[config.mk]
export PLATFORM = asap7
export DESIGN_NAME = imem_fetch_ctrl
export DESIGN_NICKNAME = d
export VERILOG_FILES = /design/src/rtl/imem_fetch_ctrl.sv
export SDC_FILE = /design/constraint.sdc
export NUM_CORES = 1
export LEC_CHECK = 0
export BUFFER_PORTS_ARGS = -buffer_cell BUFx4_ASAP7_75t_R
export CORE_ASPECT_RATIO = 0.5
export CORE_UTILIZATION = 55
export CORNER = BC
export DETAILED_ROUTE_END_ITERATION = 10
export PLACE_DENSITY = 0.79
export SYNTH_ARGS = -nofsm -noshare
export SYNTH_HDL_FRONTEND = slang
export SYNTH_SLANG_ARGS = --single-unit
export TNS_END_PERCENT = 20
[constraint.sdc]
# times in ps, capacitances in fF
create_clock -name clock -period 830 [get_ports clock]
set_input_delay 41.5 -clock clock [delete_from_list [all_inputs] [get_ports clock]]
set_output_delay 41.5 -clock clock [all_outputs]
set_load 1 [all_outputs]
[src/rtl/imem_fetch_ctrl.sv]
// imem_fetch_ctrl: PC generation, instruction-memory request issue and in-order response buffering.
// Define FETCH_PERF_EN to add the perf_fetched / perf_bubbles counters.
module imem_fetch_ctrl #(
  parameter logic [31:0] RESET_PC = 32'h0000_1000,
  parameter int MAX_OUTSTANDING = 2,
  parameter logic [31:0] NOP_INSTR = 32'h0000_0013
) (
  input  logic        clock,
  input  logic        reset,
  input  logic        stall,
  input  logic        redirect_valid,
  input  logic [31:0] redirect_pc,
  output logic        mem_req,
  output logic [31:0] mem_addr,
  input  logic        mem_gnt,
  input  logic        mem_rvalid,
  input  logic [31:0] mem_rdata,
  output logic [31:0] instruction,
  output logic [31:0] instr_pc,
  output logic        instr_valid
`ifdef FETCH_PERF_EN
  ,
  output logic [31:0] perf_fetched,
  output logic [31:0] perf_bubbles
`endif
);
  localparam int AW = $clog2(MAX_OUTSTANDING);
  localparam int CW = AW + 1;
  typedef enum logic [1:0] {BOOT, RUN, DRAIN} state_t;
  state_t state;
  logic [31:0] pc;
  logic [CW-1:0] outstanding, buf_count, drop_count, drop_next;
  logic [AW-1:0] tag_wp, tag_rp, buf_wp, buf_rp;
  logic [31:0] tag_mem [MAX_OUTSTANDING];
  logic [31:0] buf_pc [MAX_OUTSTANDING];
  logic [31:0] buf_ins [MAX_OUTSTANDING];
  logic [CW:0] used;
  logic issue, resp, push, pop;
  // credits come from registered counts only, so a same-cycle pop never frees one
  assign used = {1'b0, outstanding} + {1'b0, buf_count};
  assign mem_req = state == RUN && !redirect_valid && used < (CW+1)'(MAX_OUTSTANDING);
  assign mem_addr = pc;
  assign issue = mem_req && mem_gnt;
  assign resp = mem_rvalid && outstanding != '0;
  assign push = resp && state == RUN && !redirect_valid;
  assign pop = !redirect_valid && !stall && buf_count != '0;
  assign drop_next = outstanding - CW'(resp);
  always_ff @(posedge clock) begin
    if (issue) tag_mem[tag_wp] <= pc;
    if (push) begin
      buf_pc[buf_wp] <= tag_mem[tag_rp];
      buf_ins[buf_wp] <= mem_rdata;
    end
  end
  always_ff @(posedge clock or posedge reset) begin
    if (reset) begin
      state <= BOOT;
      pc <= RESET_PC;
      outstanding <= '0;
      drop_count <= '0;
      buf_count <= '0;
      tag_wp <= '0;
      tag_rp <= '0;
      buf_wp <= '0;
      buf_rp <= '0;
      instruction <= NOP_INSTR;
      instr_pc <= '0;
      instr_valid <= 1'b0;
    end else if (redirect_valid) begin
      pc <= {redirect_pc[31:2], 2'b00};
      tag_wp <= '0;
      tag_rp <= '0;
      buf_wp <= '0;
      buf_rp <= '0;
      buf_count <= '0;
      outstanding <= drop_next;
      drop_count <= drop_next;
      state <= drop_next != '0 ? DRAIN : RUN;
      instruction <= NOP_INSTR;
      instr_valid <= 1'b0;
    end else begin
      if (state == BOOT) state <= RUN;
      if (state == DRAIN && resp) begin
        drop_count <= drop_count - CW'(1);
        if (drop_count == CW'(1)) state <= RUN;
      end
      if (issue) begin
        pc <= pc + 32'd4;
        tag_wp <= tag_wp + AW'(1);
      end
      if (push) begin
        tag_rp <= tag_rp + AW'(1);
        buf_wp <= buf_wp + AW'(1);
      end
      if (pop) buf_rp <= buf_rp + AW'(1);
      outstanding <= outstanding + CW'(issue) - CW'(resp);
      buf_count <= buf_count + CW'(push) - CW'(pop);
      if (!stall) begin
        instruction <= pop ? buf_ins[buf_rp] : NOP_INSTR;
        instr_valid <= pop;
        if (pop) instr_pc <= buf_pc[buf_rp];
      end
    end
  end
`ifdef FETCH_PERF_EN
  always_ff @(posedge clock or posedge reset) begin
    if (reset) begin
      perf_fetched <= '0;
      perf_bubbles <= '0;
    end else if (!stall) begin
      perf_fetched <= perf_fetched + 32'(pop);
      perf_bubbles <= perf_bubbles + 32'(!pop);
    end
  end
`endif
endmodule
Word-level counts from Yosys, hierarchy flattened
Memories as Yosys holds them, arrays and structs flattened. A register that Yosys moved wholly into a read port is not among the register bits.
Index checks and enable logic that the tools add are counted.
{ "op_classes": {"n_addsub": 12, "magnitude_cmp": 1, "n_eq_ne": 4, "mux": 28, "bitwise_logic": 2, "reduce_logical": 20} }
{ "ops": {"columns": ["op", "n"], "rows": [
  ["32-bit 2-to-1 mux", 5],
  ["32-bit by 3-bit adder with 32-bit output (second input constant)", 1],
  ["2-bit 2-to-1 mux", 9],
  ["1-bit 2-to-1 mux", 14],
  ["2-bit nonzero test", 7],
  ["1-bit logical AND", 9],
  ["2-bit by 1-bit subtractor with 2-bit output", 3],
  ["1-bit adder (second input constant)", 4],
  ["2-bit by 1-bit adder with 2-bit output", 2],
  ["2-bit by 1-bit == test with 1-bit output (second input constant)", 2],
  ["2-bit by 2-bit adder with 3-bit output", 1],
  ["3-bit by 2-bit less-than comparator with 1-bit output (second input constant)", 1],
  ["3-bit AND reduction", 1],
  ["2-bit == test (second input constant)", 1],
  ["1-bit logical NOT", 2],
  ["2-bit logical NOT", 1],
  ["2-bit by 1-bit != test with 1-bit output (second input constant)", 1],
  ["1-bit NOT", 2],
  ["2-bit by 1-bit subtractor with 2-bit output (second input constant)", 1]
]} }
{ "word_totals": {"reg_bits": 77, "ramBits": 192, "out_inout_bits": 98, "mem_count": 3} }
{ "mem_list": {"columns": ["name", "depth", "width", "rd", "rd_clocked_by_memory_dff", "wr", "line", "text"], "rows": [
  ["buf_ins", 2, 32, 1, 0, 1, "36", "logic [31:0] buf_ins [MAX_OUTSTANDING];"],
  ["buf_pc", 2, 32, 1, 1, 1, "35", "logic [31:0] buf_pc [MAX_OUTSTANDING];"],
  ["tag_mem", 2, 32, 1, 0, 1, "34", "logic [31:0] tag_mem [MAX_OUTSTANDING];"]
]} }

Logic depth before layout (Yosys ltp)
Gate-level depths: netlist of run 1.
{ "logic_depth": {"depth_word": 7, "depth_mapped": 7} }

Worst setup path after synthesis of run 1
No wires, ideal clock.
{ "synth_path": {"path_kind": "reg-to-reg", "start": "reg pc[2] (netlist: mem_addr[2])", "end": "reg pc[22] (netlist: mem_addr[22])", "setup_ps": 5.7, "arrival_time_ps": 223.4, "required_ps": 824.3, "setup_slack_ps": 600.9, "path_stages_with_launch": 8, "n_path_buf": 2, "period_less_slack_ps": 229.1, "cell_sequence": "DFFASRHQNx1 -> OR5x1 -> BUFx3 -> OR4x1 -> BUFx6f -> OR5x1 -> XNOR2x1 -> AO221x2"} }
{ "synth_between": {"elab_chain_len": 3} }
{ "synth_lines": {"columns": ["item", "line", "text"], "rows": [
  ["from (decl)", "31", "logic [31:0] pc;"],
  ["from (signal assigned)", "70", "pc <= {redirect_pc[31:2], 2'b00};"],
  ["from (signal assigned)", "88", "pc <= pc + 32'd4;"],
  ["32-bit by 3-bit adder with 32-bit output", "88", null],
  ["32-bit 2-to-1 mux", "87", "if (issue) begin"],
  ["32-bit 2-to-1 mux", "69", "end else if (redirect_valid) begin"]
]} }
No other way between the ends. The select of a mux whose other input is x is not followed.
A chain may end at the register's enable or synchronous reset.

Final worst setup path of run 1
{ "layout_path": {"start": "reg outstanding[1]", "end": "mem tag_mem[0][11]"} }
{ "layout_between": {"elab_chain_len": 6} }
{ "layout_lines": {"columns": ["item", "line", "text"], "rows": [
  ["from (decl)", "32", "logic [CW-1:0] outstanding, buf_count, drop_count, drop_next;"],
  ["from (signal assigned)", "76", "outstanding <= drop_next;"],
  ["from (signal assigned)", "96", "outstanding <= outstanding + CW'(issue) - CW'(resp);"],
  ["2-bit by 2-bit adder with 3-bit output", "40", "assign used = {1'b0, outstanding} + {1'b0, buf_count};"],
  ["3-bit by 2-bit less-than comparator with 1-bit output", "41", "assign mem_req = state == RUN && !redirect_valid && used < (CW+1)'(MAX_OUTSTANDING);"],
  ["1-bit logical AND", "41", null],
  ["1-bit logical AND", "43", "assign issue = mem_req && mem_gnt;"],
  ["1-bit 2-to-1 mux", "49", "if (issue) tag_mem[tag_wp] <= pc;"],
  ["1-bit 2-to-1 mux (implied by the code)", "49", null],
  ["to (decl)", "34", null]
]} }
No other way between the ends.

==> impl_metrics.py, run 1 <==
metrics = {
    "hold_path": {
        "hp-class": "input pin to flip-flop",
        "min_from": "redirect_pc[17]",
        "holdPathEnd": "mem_addr[17]",
        "min_delay_path_depth": 4,
    },
    "critical_path": {
        "r2r_start": "outstanding[1]",
        "critPathSlowestCell": "NAND2x2",
        "critical_path_class": "flip-flop to flip-flop",
        "worstSetupStartpointType": "flip-flop",
        "cp_data_arrival_time_ps": 444,
        "max_stage_delay_ps": 117,
        "r2r_setup_slack_ps": 438,
        "critPathLaunch": "outstanding[1]",
        "cp_num_buf_inv": 0,
        "crit_fanout": 61,
        "rr_endpoint": "tag_mem[0][11]",
        "setup.worst_path.end_class": "flip-flop",
        "crit_family": "simple AND/OR/NAND/NOR gates",
        "reg2reg_depth": 5,
        "crit_chain": "AND4x1 > AND3x1 > NAND2x2 > NAND2x1 > OA21x2",
        "worstPathRequired_ps": 883,
    },
    "grt": {
        "track_usage_pct": 10.5,
        "grt_max_degree": 125,
        "grt_pass1_vias": 11800,
        "overflow": 0,
        "grt_first_pass_wirelength_mm": 5.89,
    },
    "floorplanning": {
        "start_util_pct": 56.3,
        "die_x_um": 28.0,
        "coreArea_um2": 329,
        "std_cell_rows": 47,
        "ios": 168,
        "dieArea_um2": 419,
        "die_y_um": 15.0,
    },
    "job": {
        "drv_cap": 0,
    },
    "routing": {
        "drtIter0Drc": 473,
        "drt-pass1-iter-count": 3,
        "vias": 12900,
        "final_antenna_net_count": 0,
        "drt_wl_total_mm": 3.73,
        "wl_per_cell_um": 2.16,
        "drc": 0,
        "vias_per_cell": 7.48,
    },
    "clock_network": {
        "clk_latency_ps": 65,
        "cts-root-buf": "BUFx8",
        "h-tree-depth": 1,
        "ctsResizeCount": 0,
        "path_clk_slew_ps": 17,
        "numCtsBuffers": 15,
        "cts_tree": "built",
        "cts_sinks": 289,
        "clock_path_buffers": 3,
    },
    "final_layout": {
        "drive_above_1_share_pct": 25.4,
        "final_common_cell": "AO21x1",
        "seq_area_um2": 93.5,
        "multi_input_area_um2": 77.3,
        "syn2layout_area_growth_pct": 14.6,
        "n_antenna_cell": 0,
        "mostFrequentLayoutCells": "AO21x1, DFFHQNx1, INVx1",
        "num-fill-cells": 1714,
        "final_nets": 1671,
    },
    "synth": {
        "synth_top_area_share_pct": 29.0,
        "ys_warn_count": 1,
        "netlist_area_um2": 185,
        "avgSynthCellArea_um2": 0.136,
        "synthTopCellsByArea": "DFFHQNx1, DFFASRHQNx1, AO21x1",
        "synth_area_leader_cell": "DFFHQNx1",
        "synth_cell_types": 35,
        "seq_area_frac_synth_pct": 50.4,
        "ys_ff_latch": 289,
        "synth_cells": 1366,
    },
    "sta": {
        "min_period_over_period_pct": 47.2,
        "max_freq_mhz": 2550,
        "worstMarginPinSlew_ps": 337,
        "rsz0062_at_grt": "false",
        "slew-limit-headroom_pct": -5.28,
        "setup_viol": 0,
        "period_needed_ps": 392,
        "slew_viol_final": 30,
        "hold_viol_final": 0,
        "fin_skew_ps": 7.03,
        "fin_tns_setup_ps": 0,
        "layout_setup_ws_ps": 438,
    },
    "power_and_ir_drop": {
        "leakage_nw": 120,
        "p_per_area_nw_per_um2": 8080,
        "peakVddDrop_v": 0.00336,
    },
    "place": {
        "dpl.hpwl_mm": 2.41,
        "io_buffers": 161,
        "dp_slack_ps": 439,
        "place.gp.congestion": 0.574,
    },
    "outcome": {
        "status": "complete, but fails checks",
        "violations": "max-slew violations",
    },
}
==> synth_stat cells <==
master         n
TIEHIx1        1
AOI22x1        3
AOI211x1       1
OA21x2        95
BUFx6f         1
NOR2x1       133
AO221x2        1
AO21x1       197
BUFx2         96
AND4x1         8
OR3x1         46
DFFHQNx1     184
NAND3x1        1
NAND2x1      154
OA211x2       36
INVx2          1
AO221x1        6
OR2x2         12
XNOR2x2       12
DFFASRHQNx1  105
AOI21x1        2
OAI21x1        5
TIELOx1        1
BUFx3          1
OR4x1         14
XNOR2x1        2
NOR3x1         1
AND2x2        15
AND3x1         9
AO22x1         3
AND5x1         2
OR5x1          9
AO32x1        39
OAI22x1        1
INVx1        169
==> power breakdown <==
part / internal (mW) / switching, mW / leakage [nW]
clock: 0.190 / 0.180 / 5.69
combinational: 0.283 / 0.210 / 76.3
sequential: 0.743 / 0.109 / 37.6
==> cells by family (layout without fill, tap and decap cells) <==
group,after synthesis,in the layout,synth area share (%)
AND/OR/NAND/NOR,404,404,19.5
AO/OA/AOI/OAI,389,389,20.9
flip-flops,289,289,50.4
buffers and inverters,268,403,7.92
XOR/XNOR,14,14,1.23
other,2,109,0.0472
==> stage by stage <==
stage,utilization (%),instance area [um^2],cells,power (mW),hold WS (ps)
final,64.6,212,1726,1.72,3.66
after floorplan,-,190,1473,1.25,37.3
after CTS,64.6,212,1725,1.72,0.508
after global routing,64.6,212,1726,1.76,1.60
after global placement,61.9,203,1661,1.34,38.5
after detailed placement,61.9,203,1661,1.35,38.7
==> flip-flops by register name, summed over array words and instances, names as in the netlist, 2 cells and up <==
name and cells:
buf_pc 60, state 2, instruction 32, tag_mem 60, buf_ins 64, drop_count 2, outstanding 2, instr_pc 30
mem_addr 30, buf_count 2
==> per-layer routing <==
| metal | wire [um] | global-route usage, % | share of wire [%] |
|---|---|---|---|
| M4 | 345 | 2.10 | 9.3 |
| M6 | 0 | 0 | 0 |
| M2 | 1430 | 25.4 | 38 |
| M5 | 125 | 2.06 | 3.4 |
| M7 | 0 | 0 | 0 |
| M3 | 1830 | 21.6 | 49 |
==> worst max-delay path by stage <==
stage	slack, ps	cells past startpoint	to
finish	438	5	tag_mem[0][11]
CTS	461	5	tag_mem[0][11]
global route	427	5	tag_mem[0][5]
detailed placement	439	6	tag_mem[0][23]
floorplan	511	1	instruction[0]
global placement	443	6	tag_mem[0][24]
==> tightest hold or removal path, stage by stage <==
cell and delay [ps]:
BUFx4 15, INVx1 6, OAI22x1 6, AO21x1 12
==> final cells by class <==
cell class	instances	share of cell area, %
sequential	289	44.0
multi-input combinational	807	36.4
timing repair buffer	209	9.43
inverter	170	3.52
clock buffer	22	2.64
tie	109	2.24
tap	118	1.62
clock inverter	2	0.192
==> what timing repair did <==
item,in CTS,in global routing
hold endpoints to repair,72,1
hold buffers,40,1
setup buffers,0,0
Note: power is estimated with default switching activity, not from simulation.
==> run 2, diff against run 1 <==
- clock period: 830 -> 406 ps (I/O delays scaled with it)
==> run 2 against run 1 <==
  * Register-to-register slack got worse by 350 ps
  * Via count rose by 5.4%
  * Hold slack got worse by 0.16 ps
  * Flip-flop and latch count did not move
  * Setup slack got worse by 350 ps
  * Critical path depth rose by 2
  * Clock skew rose by 0.085 ps
  * The flow now finishes without violations
  * Design area rose by 6.4%
  * Maximum frequency rose by 23%
  * Power rose by 110%
==> impl_metrics.py, run 2 (synthesis results as in run 1) <==
metrics = {
    "outcome": {
        "status": "completed",
    },
    "sta": {
        "period_needed_ps": 319,
        "hold_viol_final": 0,
        "fin_skew_ps": 7.11,
        "layout_setup_ws_ps": 86.7,
        "hold_slack_ps": 3.50,
        "rsz0062_at_grt": "false",
        "max_freq_mhz": 3130,
        "slew_viol_final": 0,
        "fin_tns_setup_ps": 0,
        "worstMarginPinSlew_ps": 184,
        "min_period_over_period_pct": 78.7,
        "setup_viol": 0,
        "slew-limit-headroom_pct": 42.6,
    },
    "critical_path": {
        "crit_fanout": 64,
        "cp_data_arrival_time_ps": 378,
        "worstSetupStartpointType": "flip-flop",
        "worstPathRequired_ps": 465,
        "critical_path_class": "flip-flop to flip-flop",
        "setup.worst_path.end_class": "flip-flop",
        "rr_endpoint": "buf_ins[0][20]",
        "r2r_setup_slack_ps": 87,
        "r2r_start": "outstanding[1]",
        "reg2reg_depth": 7,
    },
    "hold_path": {
        "hp-class": "input pin to flip-flop",
        "holdPathEnd": "tag_wp",
        "min_delay_path_depth": 3,
        "min_from": "redirect_valid",
    },
    "place": {
        "place.gp.congestion": 0.583,
        "io_buffers": 161,
        "dpl.hpwl_mm": 2.53,
        "dp_slack_ps": 120,
    },
    "floorplanning": {
        "dieArea_um2": 419,
        "die_x_um": 28.0,
        "die_y_um": 15.0,
        "ios": 168,
        "coreArea_um2": 329,
        "start_util_pct": 56.3,
        "std_cell_rows": 47,
    },
    "final_layout": {
        "final_nets": 1846,
        "top_register": "buf_ins",
        "largest_reg_flops": 64,
        "drive_above_1_share_pct": 32.8,
        "n_antenna_cell": 0,
        "final_common_cell": "BUFx2",
        "mostFrequentLayoutCells": "BUFx2, AO21x1, DFFHQNx1",
        "utilization_pct": 68.7,
        "syn2layout_area_growth_pct": 22.0,
        "reg_top3": "buf_ins x64, buf_pc x60, tag_mem x60",
    },
    "clock_network": {
        "hold_buffers": 196,
        "cts_setup_buffers": 0,
        "h-tree-depth": 1,
        "cts_sinks": 289,
        "numCtsBuffers": 15,
        "cts_tree": "built",
        "clk_latency_ps": 66,
        "path_clk_slew_ps": 19,
        "clock_path_buffers": 3,
        "cts-root-buf": "BUFx8",
        "ctsResizeCount": 0,
    },
    "routing": {
        "final_antenna_net_count": 0,
        "vias": 13600,
        "drt_wl_total_mm": 3.89,
        "drtIter0Drc": 401,
        "vias_per_cell": 7.15,
        "wl_per_cell_um": 2.05,
        "drt-pass1-iter-count": 4,
        "drc": 0,
    },
    "grt": {
        "grt_max_degree": 65,
        "track_usage_pct": 11.0,
        "grt_pass1_vias": 12600,
        "grt_first_pass_wirelength_mm": 6.18,
        "overflow": 0,
    },
    "power_and_ir_drop": {
        "leakage_nw": 130,
        "peakVddDrop_v": 0.00576,
        "p_per_area_nw_per_um2": 16000,
        "finalPower_mw": 3.61,
    },
    "job": {
        "drv_cap": 0,
    },
}
run 2: cell types whose count changed in the layout (fill, tap and decap cells not counted):
cell,previous run,this run
CKINVDCx8,1,0
BUFx4f,0,1
BUFx6f,0,6
BUFx2,44,205
BUFx8,5,3
CKINVDCx14,0,1
BUFx12,1,2
INVx3,0,3
INVx8,0,1
BUFx3,7,13
run 2: power breakdown:
group	leakage, nW	switching [mW]	total (mW)	internal [mW]
clock	5.99	0.385	0.778	0.393
combinational	86.0	0.451	1.09	0.635
sequential	37.6	0.222	1.74	1.52
run 2: worst max-delay path: stages (launching register included):
cell	delay, ps
DFFASRHQNx1	58
NAND2x1	23
AND4x1	49
AND2x4	44
BUFx6f	37
NOR2x1	11
AO21x1	16
BUFx2	13
run 2: area by class of cell:
cell class,count,area (um^2)
Tap cell,118,3.44
Tie cell,109,4.77
Inverter,170,7.48
Clock inverter,6,0.860
Timing Repair Buffer,384,33.3
Sequential cell,289,93.5
Multi-Input combinational cell,807,77.3
Fill cell,1607,103
Clock buffer,20,5.47
run 2: how the worst max path moves through the flow:
stage	startpoint	endpoint	cells past startpoint
6_report	outstanding[1]	buf_ins[0][20]	7
5_1_grt	outstanding[1]	buf_ins[0][20]	7
4_1_cts	outstanding[1]	buf_ins[1][9]	7
3_5_place_dp	redirect_valid	buf_pc[0][21]	7
3_3_place_gp	redirect_valid	buf_pc[0][26]	7
2_1_floorplan	reset	instruction[0]	1
run 2: through the flow:
step           area, um^2  cells
2_1_floorplan         190   1473
6_report              226   1903
5_1_grt               226   1903
3_5_place_dp          205   1673
4_1_cts               225   1895
3_3_place_gp          205   1673
run 2: per-layer routing:
layer / up-vias / wire length (um) / global-route usage [%] / share of wire, %
M2: 7389 / 1420 / 25.8 / 36
M3: 878 / 1960 / 23.2 / 50
M1: 5202 / - / - / -
M7: - / 0 / 0 / 0
M6: 0 / 0 / 0 / 0
M5: 0 / 141 / 2.37 / 3.6
M4: 138 / 373 / 2.07 / 9.6
==> run 3, diff against run 2 <==
- clock period: 406 -> 320 ps (I/O delays scaled with it)
==> run 3 against run 2 <==
  * Register-to-register slack got worse by 33 ps
  * Flip-flop and latch count unchanged
  * Combinational power increased by 27%
  * Largest power group unchanged
  * Setup slack got worse by 33 ps
  * Hold slack got worse by 3.3 ps
  * Cell count increased by 1.1%
  * Routed wire length increased by 0.95%
  * Critical path type unchanged
  * Design area increased by 0.50%
  * Non-clock buffer count increased by 20
  * Power increased by 25%
  * Critical path depth decreased by 1
  * Die area unchanged
==> impl_metrics.py, run 3 (synthesis results as in run 1) <==
metrics = {
    "outcome": {
        "status": "completed",
    },
    "clock_network": {
        "path_clk_slew_ps": 17,
        "cts_sinks": 289,
        "numCtsBuffers": 15,
        "clock_path_buffers": 3,
        "clk_latency_ps": 67,
        "cts-root-buf": "BUFx8",
        "cts_tree": "built",
        "h-tree-depth": 1,
    },
    "critical_path": {
        "worstSetupStartpointType": "flip-flop",
        "rr_endpoint": "mem_addr[22]",
        "crit_fanout": 10,
        "worstPathRequired_ps": 382,
        "setup.worst_path.end_class": "flip-flop",
        "reg2reg_depth": 6,
        "r2r_start": "mem_addr[2]",
        "critical_path_class": "flip-flop to flip-flop",
        "cp_data_arrival_time_ps": 328,
        "r2r_setup_slack_ps": 54,
    },
    "sta": {
        "slew_viol_final": 0,
        "rsz0062_at_grt": "false",
        "layout_setup_ws_ps": 53.9,
        "max_freq_mhz": 3760,
        "setup_viol": 0,
        "slew-limit-headroom_pct": 52.5,
        "worstMarginPinSlew_ps": 152,
        "min_period_over_period_pct": 83.2,
        "hold_viol_final": 0,
        "fin_tns_setup_ps": 0,
        "fin_skew_ps": 8.27,
        "period_needed_ps": 266,
    },
    "final_layout": {
        "largest_reg_flops": 64,
        "mostFrequentLayoutCells": "BUFx2, AO21x1, DFFHQNx1",
        "top_register": "buf_ins",
        "n_antenna_cell": 0,
        "final_nets": 1866,
        "drive_above_1_share_pct": 33.5,
        "reg_top3": "buf_ins x64, buf_pc x60, tag_mem x60",
        "syn2layout_area_growth_pct": 22.6,
        "final_common_cell": "BUFx2",
    },
    "routing": {
        "final_antenna_net_count": 0,
        "drc": 0,
        "drt-pass1-iter-count": 4,
        "vias": 13700,
        "drtIter0Drc": 361,
        "drt_wl_total_mm": 3.93,
        "wl_per_cell_um": 2.04,
        "vias_per_cell": 7.15,
    },
    "power_and_ir_drop": {
        "peakVddDrop_v": 0.00848,
        "switching_share_pct": 29.7,
        "p_per_area_nw_per_um2": 19900,
        "cellInternalPower_mw": 3.18,
        "p_clk_share_pct": 20.5,
        "comb_power_share_pct": 30.6,
        "finalPower_mw": 4.51,
        "pwr-share-seq_pct": 48.9,
        "leakage_nw": 131,
        "switching_power_mw": 1.34,
    },
    "floorplanning": {
        "ios": 168,
        "die_y_um": 15.0,
        "start_util_pct": 56.3,
        "coreArea_um2": 329,
        "std_cell_rows": 47,
        "dieArea_um2": 419,
        "die_x_um": 28.0,
    },
    "hold_path": {
        "min_from": "redirect_pc[20]",
        "min_delay_path_depth": 5,
        "hp-class": "input pin to flip-flop",
        "holdPathEnd": "mem_addr[20]",
    },
    "grt": {
        "track_usage_pct": 11.2,
        "grt_max_degree": 75,
        "overflow": 0,
        "grt_first_pass_wirelength_mm": 6.25,
        "grt_pass1_vias": 12600,
    },
    "place": {
        "io_buffers": 161,
        "place.gp.congestion": 0.587,
        "dp_slack_ps": 70.6,
        "dpl.hpwl_mm": 2.57,
    },
    "job": {
        "drv_cap": 0,
    },
}
==> run 3: cell count changes in the layout (fill, tap and decap cells not counted), moves of 2 or more <==
| cell | before | now |
|---|---|---|
| BUFx12 | 2 | 0 |
| BUFx2 | 205 | 217 |
| BUFx6f | 6 | 8 |
| BUFx3 | 13 | 21 |
| BUFx8 | 3 | 5 |
==> run 3: layout make-up <==
class	count	area, um^2
clock buffers	20	4.94
clock inverters	6	0.802
fillers	1626	102
inverters	170	7.48
multi-input cells	807	77.3
flip-flops and latches	289	93.5
well taps	118	3.44
tie cells	109	4.77
repair buffers	404	35.0
==> run 3: worst max-delay path by stage <==
stage | from | endpoint | slack [ps] | cells after the start
global route | mem_addr[2] | mem_addr[22] | 45 | 6
detailed placement | mem_addr[2] | mem_addr[22] | 71 | 5
floorplan | reset | instruction[0] | 26 | 1
finish | mem_addr[2] | mem_addr[22] | 54 | 6
global placement | mem_addr[2] | mem_addr[22] | 74 | 5
CTS | mem_addr[2] | mem_addr[22] | 55 | 6
==> run 3: power by group through the flow <==
stage | clock network, mW | logic (mW) | registers, mW
finish | 0.924 | 1.38 | 2.21
global placement | 0 | 1.24 | 2.24
global route | 0.964 | 1.45 | 2.23
detailed placement | 0 | 1.26 | 2.25
floorplan | 0 | 1.01 | 2.22
CTS | 0.925 | 1.38 | 2.21
==> run 3: critical path, cell delays in order, from the launching register on <==
cell and delay, ps:
DFFASRHQNx1 60, OR5x1 52, OR4x1 53, OR5x1 41, XNOR2x1 17, AO221x2 24
BUFx2 14
==> run 3: metal layers <==
metal / wire (um) / GRT usage [%] / up-vias
M7: 0 / 0 / -
M4: 373 / 2.14 / 156
M5: 139 / 2.31 / 0
M6: 0 / 0 / 0
M2: 1460 / 26.7 / 7442
M1: - / - / 5241
M3: 1960 / 23.1 / 910
==> run 3: what timing repair did <==
action	in CTS	in global routing
gates resized for setup	0	0
setup buffers	0	0
hold buffers	206	8
endpoints found under the hold margin	129	8
==> run 3: stage by stage <==
| stage | cell area [um^2] | utilization [%] | hold WS (ps) | instances |
|---|---|---|---|---|
| floorplan | 190 | - | 18.3 | 1473 |
| global placement | 206 | 62.6 | 35.6 | 1683 |
| global route | 227 | 69.1 | 0.149 | 1923 |
| detailed placement | 206 | 62.6 | 35.7 | 1683 |
| CTS | 227 | 68.9 | 0.225 | 1915 |
| finish | 227 | 69.1 | 0.251 | 1923 |
